==> src/rtl/hs_inband_sched.sv <==
// Inband command-ring scheduler: fetches pending descriptors over the read master,
// dispatches them to one of four port engines and writes the consumer index back.
module hs_inband_sched #(
    parameter int C_DESC_WORDS   = 8,
    parameter int C_RING_ENTRIES = 256
) (
    input  logic        sys_clk,
    input  logic        sys_rst,
    input  logic        ring_enable,
    input  logic [31:0] inband_base,
    input  logic [31:0] inband_cons_addr,
    input  logic [11:0] inband_prod_index,
    output logic [11:0] inband_cons_index,
    output logic        rd_req,
    output logic [31:0] rd_addr,
    input  logic        rd_ack,
    input  logic        rd_valid,
    input  logic [31:0] rd_data,
    input  logic        rd_last,
    output logic        wr_req,
    output logic [31:0] wr_addr,
    output logic [31:0] wr_data,
    input  logic        wr_ack,
    output logic [3:0]  desc_valid,
    output logic [31:0] desc_data,
    output logic        desc_last,
    input  logic [3:0]  desc_ready,
    output logic        sched_err,
    output logic [31:0] sched_state
);

    localparam int          IDX_W     = $clog2(C_RING_ENTRIES);
    localparam int          WORD_W    = $clog2(C_DESC_WORDS);
    localparam int          ADDR_SH   = WORD_W + 2;
    localparam logic [11:0] IDX_MASK  = 12'((1 << IDX_W) - 1);
    localparam logic [7:0]  LAST_WORD = 8'(C_DESC_WORDS - 1);

    typedef enum logic [2:0] {
        S_IDLE     = 3'd0,
        S_RD_REQ   = 3'd1,
        S_RD_DATA  = 3'd2,
        S_DISPATCH = 3'd3,
        S_WB_REQ   = 3'd4,
        S_DRAIN    = 3'd5
    } state_t;

    state_t      state_q, state_d;
    logic [7:0]  cnt_q, cnt_d;
    logic [11:0] cons_q, cons_d;
    logic        err_q, err_d;
    logic        bad_q, bad_d;
    logic        buf_we;
    logic [31:0] buf_q [C_DESC_WORDS];

    logic [1:0]  port;
    logic        port_ready;
    logic        pending;
    logic        word_ok;

    assign port       = buf_q[0][1:0];
    assign port_ready = desc_ready[port];
    assign pending    = (inband_prod_index & IDX_MASK) != cons_q;
    assign word_ok    = rd_last ? (cnt_q == LAST_WORD) : (cnt_q < LAST_WORD);

    // NOTE: sequential state uses non-blocking assignments so every flop samples
    // the pre-edge value of every other flop, independent of statement order.
    always_ff @(posedge sys_clk or posedge sys_rst) begin
        if (sys_rst) begin
            state_q <= S_IDLE;
            cnt_q   <= 8'd0;
            cons_q  <= 12'd0;
            err_q   <= 1'b0;
            bad_q   <= 1'b0;
        end else begin
            state_q <= state_d;
            cnt_q   <= cnt_d;
            cons_q  <= cons_d;
            err_q   <= err_d;
            bad_q   <= bad_d;
        end
    end

    // NOTE: the descriptor buffer has no reset; its contents are only read after
    // a full burst has overwritten them, so a reset would buy nothing.
    always_ff @(posedge sys_clk) begin
        if (buf_we) begin
            buf_q[cnt_q[WORD_W-1:0]] <= rd_data;
        end
    end

    // NOTE: every signal gets a default before the case so no path leaves one
    // unassigned, which would otherwise infer a latch.
    always_comb begin
        state_d = state_q;
        cnt_d   = cnt_q;
        cons_d  = cons_q;
        err_d   = err_q;
        bad_d   = bad_q;
        buf_we  = 1'b0;
        case (state_q)
            S_IDLE: begin
                if (!ring_enable) begin
                    cons_d = 12'd0;
                end else if (pending) begin
                    state_d = S_RD_REQ;
                end
            end
            S_RD_REQ: begin
                cnt_d = 8'd0;
                bad_d = 1'b0;
                if (rd_ack) begin
                    state_d = S_RD_DATA;
                end
            end
            S_RD_DATA: begin
                if (rd_valid) begin
                    buf_we = (cnt_q <= LAST_WORD);
                    if (cnt_q != 8'hFF) begin
                        cnt_d = cnt_q + 8'd1;
                    end
                    if (!word_ok) begin
                        err_d = 1'b1;
                        bad_d = 1'b1;
                    end
                    // A malformed burst is absorbed to its end and then discarded.
                    if (rd_last) begin
                        if (!word_ok || bad_q) begin
                            state_d = S_IDLE;
                        end else if (!ring_enable) begin
                            state_d = S_DRAIN;
                        end else begin
                            state_d = S_DISPATCH;
                            cnt_d   = 8'd0;
                        end
                    end
                end
            end
            S_DISPATCH: begin
                if (port_ready) begin
                    if (cnt_q == LAST_WORD) begin
                        state_d = S_WB_REQ;
                        cnt_d   = 8'd0;
                        cons_d  = (cons_q + 12'd1) & IDX_MASK;
                    end else begin
                        cnt_d = cnt_q + 8'd1;
                    end
                end
            end
            S_WB_REQ: begin
                if (wr_ack) begin
                    state_d = S_IDLE;
                end
            end
            S_DRAIN: begin
                state_d = S_IDLE;
            end
            default: begin
                state_d = S_IDLE;
            end
        endcase
    end

    always_comb begin
        rd_req     = 1'b0;
        rd_addr    = 32'd0;
        wr_req     = 1'b0;
        wr_addr    = 32'd0;
        wr_data    = 32'd0;
        desc_valid = 4'd0;
        desc_data  = 32'd0;
        desc_last  = 1'b0;
        case (state_q)
            S_RD_REQ: begin
                rd_req  = 1'b1;
                rd_addr = inband_base + (32'(cons_q) << ADDR_SH);
            end
            S_DISPATCH: begin
                desc_valid = 4'b0001 << port;
                desc_data  = buf_q[cnt_q[WORD_W-1:0]];
                desc_last  = (cnt_q == LAST_WORD);
            end
            S_WB_REQ: begin
                wr_req  = 1'b1;
                wr_addr = inband_cons_addr;
                wr_data = {20'd0, cons_q};
            end
            default: begin
            end
        endcase
    end

    assign inband_cons_index = cons_q;
    assign sched_err         = err_q;
    assign sched_state       = {cons_q, 4'b0000, cnt_q, 5'b00000, state_q};

endmodule

==> config.mk <==
export PLATFORM = asap7
export DESIGN_NAME = hs_inband_sched
export DESIGN_NICKNAME = d
export VERILOG_FILES = /design/src/rtl/hs_inband_sched.sv
export SDC_FILE = /design/constraint.sdc
export NUM_CORES = 1
export LEC_CHECK = 0
export ABC_AREA = 1
export BUFFER_PORTS_ARGS = -buffer_cell BUFx2_ASAP7_75t_R
export CORE_MARGIN = 1
export CORE_UTILIZATION = 62
export CORNER = TC
export DETAILED_ROUTE_END_ITERATION = 10
export PLACE_DENSITY = 0.93
export SLEW_MARGIN = 40
export SYNTH_ARGS = -nofsm -noshare
export SYNTH_HDL_FRONTEND = slang
export SYNTH_SLANG_ARGS = --single-unit
==> constraint.sdc <==
# times in ps, capacitances in fF
create_clock -name sys_clk -period 740 [get_ports sys_clk]
set_clock_uncertainty 10 [all_clocks]
set_input_delay 0 -clock sys_clk [delete_from_list [all_inputs] [get_ports sys_clk]]
set_output_delay 0 -clock sys_clk [all_outputs]
set_load 1 [all_outputs]
Word-level counts from Yosys, hierarchy flattened
Memory sizes are Yosys's and may differ from the RTL's.
Index checks and enable logic that the tools add are counted.
{"block": "word_totals", "reg_bits": 25, "latchBits": 0, "mem_bits_rw": 256, "mem_bits_ro": 0, "input_bits": 119, "out_inout_bits": 180, "elab_cells": 83, "memories": 1}
{"name": "buf_q", "words": 8, "width": 32, "read_ports": 2, "rd_clocked_by_memory_dff": 0, "wr": 1, "line": "53", "text": "logic [31:0] buf_q [C_DESC_WORDS];"}
{"block": "classes", "add_sub_neg": 3, "mul": 0, "div": 0, "order_cmp": 3, "n_eq_ne": 17, "shift": 1, "n_mux": 41, "n_bitwise": 1, "n_reduce_logical": 11}
{"cell": "$mux W32", "n": 3}
{"cell": "$mux W8", "n": 7}
{"cell": "$mux W12", "n": 4}
{"cell": "$add A32 B17 Y32", "n": 1}
{"cell": "$mux W3", "n": 10}
{"cell": "$pmux W12 S2", "n": 1}
{"cell": "$pmux W8 S3", "n": 1}
{"cell": "$ne A2 B2 Y1 const B", "n": 10}
{"cell": "$add A8 B1 Y8 const B", "n": 2}
{"cell": "$pmux W3 S5", "n": 1}
{"cell": "$ne A8 B12 Y1", "n": 1}
{"cell": "$mux W1", "n": 11}
{"cell": "$reduce_and A3 Y1", "n": 3}
{"cell": "$eq A8 B3 Y1 const B", "n": 1}
{"cell": "$le A8 B3 Y1 const B", "n": 1}
{"cell": "$lt A8 B3 Y1 const B", "n": 1}
{"cell": "$ne A8 B8 Y1 const B", "n": 1}
{"cell": "$reduce_and A8 Y1", "n": 1}
{"cell": "$eq A3 B2 Y1 const B", "n": 2}
{"cell": "$mux W4", "n": 1}
{"cell": "$reduce_and A4 Y1", "n": 1}
{"cell": "$reduce_bool A2 Y1", "n": 2}
{"cell": "$shl A1 B2 Y4 const A", "n": 1}
{"cell": "$eq A3 B1 Y1 const B", "n": 1}
{"cell": "other kinds (9)", "n": 9}

Depth between registers and ports, before layout
{"block": "logic_depth", "ltp_word": 8, "depth_mapped": 13, "depth_no_buf": 13}

Least setup slack after synthesis
No wires, ideal clock.
{"block": "synth_timing", "path_kind": "register to output", "startpoint": "reg cons_q[0], in the netlist inband_cons_index[0]", "endpoint": "out rd_addr[18]", "t_arrival_ps": 367.1, "t_required_ps": 730.0, "slack_ps": 362.9, "path_stages_with_launch": 14, "path_buffers": 0, "cell_sequence": "DFFASRHQNx1 INVx1 NAND2x1 INVx1 FAx1 INVx1 NAND2x1 AOI21x1 INVx1 NOR2x1 NOR2x1 NOR2x1 NOR2x1 NOR2x1"}
{"block": "synth_via", "elab_chain_len": 2}
{"item": "start: declaration", "line": "49", "text": "logic [11:0] cons_q, cons_d;"}
{"item": "start signal: assignment", "line": "77", "text": "cons_q <= cons_d;"}
{"item": "$add A32 B17 Y32", "line": "175", "text": "rd_addr = inband_base + (32'(cons_q) << ADDR_SH);"}
{"item": "$mux W32", "line": "172", "text": "case (state_q)"}
{"item": "end: declaration", "line": "15", "text": "output logic [31:0] rd_addr,"}
Every way passes these cells.

Final worst setup path
Same ends and word-level chain as after synthesis.

==> summary.md <==
| Metric | Value |
|---|---|
| Outcome | `finished clean` |
| First-pass GRT wire length | `8710 um` |
| Maxcap violations | `0` |
| Max_slew headroom | `42.5%` |
| Comb power frac | `38.9%` |
| Tmin final | `558 ps` |
| Ant diodes | `0` |
| Hold slack | `3.28 ps` |
| Reg area | `82.6 um^2` |
| Setup Viol. Count Final | `0` |
| Most used cell, CP | `NOR2x1` |
| CTS tree | `done` |
| Remaining antenna violation count | `0` |
| Nets | `2,440` |
| Clock Path Buffers | `3` |
| Total global routing track utilization | `15.0%` |
| Kind of critical path | `register to primary output` |
| Worst path slowest cell | `DFFASRHQNx1` |
| Die Height | `21.1 um` |
| Initial Util | `62.8%` |
| Worst path arrival time | `548 ps` |
| Routability congestion estimate from global placement | `0.607` |
| DRC violations left | `0` |
| Clock power frac | `22.1%` |
| Finished Cell Area | `271 um^2` |
| Vias in the first global route | `17,400` |
| LEAKAGE | `264 nW` |
| Post-place instance area | `242 um^2` |
| Final Non-Filler Cells | `2,483` |
| Hold Path Depth | `7` |
| Clock latency on the worst-skew pair | `103 ps` |
| HP Class | `input pin to register` |
| Crit path capture type | `primary output` |
| Seq pwr share | `39.0%` |
| Total power | `1.63 mW` |
| Layout area overhead | `20.0%` |
| Synth Register Bits | `277` |
| I/O pin count | `299` |
| Yosys cell types | `39` |
| Setup bufs post-CTS | `0` |
| Critical path cell sequence | `INVx1 > NAND2x1 > INVx1 > FAx1 > INVx1 > NAND2x1 > AOI21x1 > INVx1 > NOR2x1 > NOR2x1 > NOR2x1 > NOR2x1 > NOR2x1 > BUFx2` |
| Filler instances | `1,435` |
| Crit-path max cell delay | `80 ps` |
| Proportion of layout cells with a drive suffix above 1 | `35.1%` |
| DIE AREA | `444 um^2` |
| Wire length on M3 | `2920 um` |
| Worst path bufs/invs | `5` |
| Setup TNS | `0 ps` |
| CTS root buffer | `BUFx4` |
| IO Port Bufs | `253` |
| Required @ worst endpoint | `730 ps` |
| Maximum ir drop on the vdd rail | `0.00219 V` |
| Top layer in use | `M5` |
| Pint | `1.07 mW` |
| Synthesized cell area | `226 um^2` |
| Sw Pwr | `0.561 mW` |
| Sequential area share after synthesis | `36.6%` |
| Fmax | `1.79 GHz` |
| # H-tree levels | `1` |
| WL per Instance | `2.28 um` |
| 1st-iter DRT viols | `437` |
| Clk slew on worst S/H paths | `17 ps` |
| WP depth | `14` |
| Sw frac | `34.5%` |
| Synth warnings | `1` |
| Vias per cell | `7.32` |
| Worst reg-to-reg path cell count | `12` |
| CP Max Fanout | `6` |
| Multi-input gate area | `121 um^2` |
| Crit path max-delay family | `simple AND/OR/NAND/NOR gates` |
| Final WL | `5660 um` |
| RSZ-0062 raised after global routing | `no` |
| Crit share post-route | `75.4%` |
| CTS Buf Count | `31` |
| Slew @ Worst Pin | `184 ps` |
| DP Cell Count | `2,160` |
| Final Max Slew Viols | `0` |
| PD cells | `6010 nW/um^2` |
| M4 WL post-DR | `875 um` |
| Remaining global-route overflow | `0` |
| Vias post-DR | `18,200` |
| CTS Sinks | `277` |
| Hold Vio Cnt, Final | `0` |
| Post-CTS sizing | `0` |
| Die Width | `21.1 um` |
| Post-synthesis cell count | `1,841` |
| Wl on M2 | `1660 um` |
| Critical path startpoint category | `register` |
| Row Count | `70` |
| DP Wirelength | `3530 um` |
| DRT Pass-1 Iters | `4` |
| Post-Syn Area per Cell | `0.123 um^2` |
| Pin count of the biggest net entering global routing | `67` |
| Core ar. | `359 um^2` |
[path summary, 6_finish.rpt]
| path | startpoint | end | slack (ps) |
|---|---|---|---|
| min in group asynchronous | sys_rst | inband_cons_index[2] | 8 |
| max in group asynchronous | sys_rst | inband_cons_index[6] | 680 |
| setup / recovery | inband_cons_index[0] | rd_addr[18] | 182 |
| hold reg to reg | buf_q[2][24] | buf_q[2][24] | 44 |
| hold / removal | rd_last | bad_q | 3 |
| setup reg to reg | state_q[1] | buf_q[6][14] | 210 |
[worst min-delay path, stage by stage]
cell and delay [ps]:
BUFx2 14, BUFx2 16, BUFx2 20, AND3x1 26, OAI21x1 13, AO32x1 24, BUFx2 18
[cells by family (layout without fill, tap and decap cells)]
logic type                 count (synthesis)  after routing  share of synthesized area (%)
xor gates and xnor gates                  27             27                           1.92
DFF                                      277            277                           36.6
and+or+nand+nor                          556            556                           23.1
buffers and inverters                    361            803                           9.68
AOI/OAI and AO/OA                        617            617                           28.6
adders and majority gates                  1              1                         0.0904
other                                      2             62                         0.0388
[timing repair]
action | 4_1_cts | 5_1_grt
hold buffers | 260 | 3
endpoints found under the setup margin | 0 | 0
endpoints found under the hold margin | 298 | 4
[cells in the mapped netlist, drive strengths merged]
cell / instances / area share [%]
NOR3: 1 / 0.071
DFFHQN: 256 / 33
NAND3: 19 / 1.4
AOI22: 1 / 0.065
AO21: 269 / 10
INV: 199 / 3.9
OR4: 1 / 0.045
OAI21: 101 / 5.2
NOR2: 222 / 8.7
XOR2: 19 / 1.4
AO221: 32 / 2.1
OR3: 34 / 1.3
AND3: 27 / 1.1
OA211: 32 / 1.7
AO32: 1 / 0.052
BUF: 162 / 5.7
FA: 1 / 0.090
TIEHI: 1 / 0.019
DFFASRHQN: 21 / 3.5
AOI21: 137 / 7.1
AND2: 70 / 2.7
XNOR2: 8 / 0.57
TIELO: 1 / 0.019
AND4: 8 / 0.36
OR2: 4 / 0.16
NAND2: 170 / 7.2
OA21: 44 / 2.0
[routing by layer]
| metal | GRT usage, % | up-vias |
|---|---|---|
| M1 | - | 6889 |
| M6 | 0 | 0 |
| M2 | 31.8 | 9510 |
| M3 | 34.0 | 1574 |
| M7 | 0 | - |
| M5 | 3.55 | 0 |
| M4 | 3.04 | 207 |
[sequential cells by signal, summed over array words and instances (netlist names)]
register and cells:
bad_q 1, cnt_q 8, buf_q 256, inband_cons_index 8, state_q 3, sched_err 1
[stage by stage]
step                setup slack, ps  utilization, %
floorplan                       363               -
global placement                246            66.7
detailed placement              252            67.4
CTS                             183            75.0
global route                    157            75.4
finish                          182            75.4
[power by group through the flow]
stage | logic, mW | clock network [mW] | registers (mW)
floorplan | 0.471 | 0 | 0.640
global placement | 0.558 | 0 | 0.647
detailed placement | 0.579 | 0 | 0.649
CTS | 0.619 | 0.356 | 0.634
global route | 0.659 | 0.372 | 0.637
finish | 0.633 | 0.359 | 0.635
[area by class of cell]
| cell class | count | share of cell area, % |
|---|---|---|
| clock buffer | 53 | 2.93 |
| sequential | 277 | 30.5 |
| tie | 62 | 1.00 |
| tap | 140 | 1.51 |
| clock inverter | 3 | 0.172 |
| timing repair buffer | 548 | 15.8 |
| multi-input combinational | 1201 | 44.7 |
| inverter | 199 | 3.30 |
[cell usage in the layout, fill, tap and decap left out, drive strengths merged, types with 44 or more instances in the layout]
cell and instances:
AND2 70, AO21 269, AOI21 137, BUF 601, DFFHQN 256, INV 201
NAND2 170, NOR2 222, OA21 44, OAI21 101
Power figures use the tool's default switching activity.
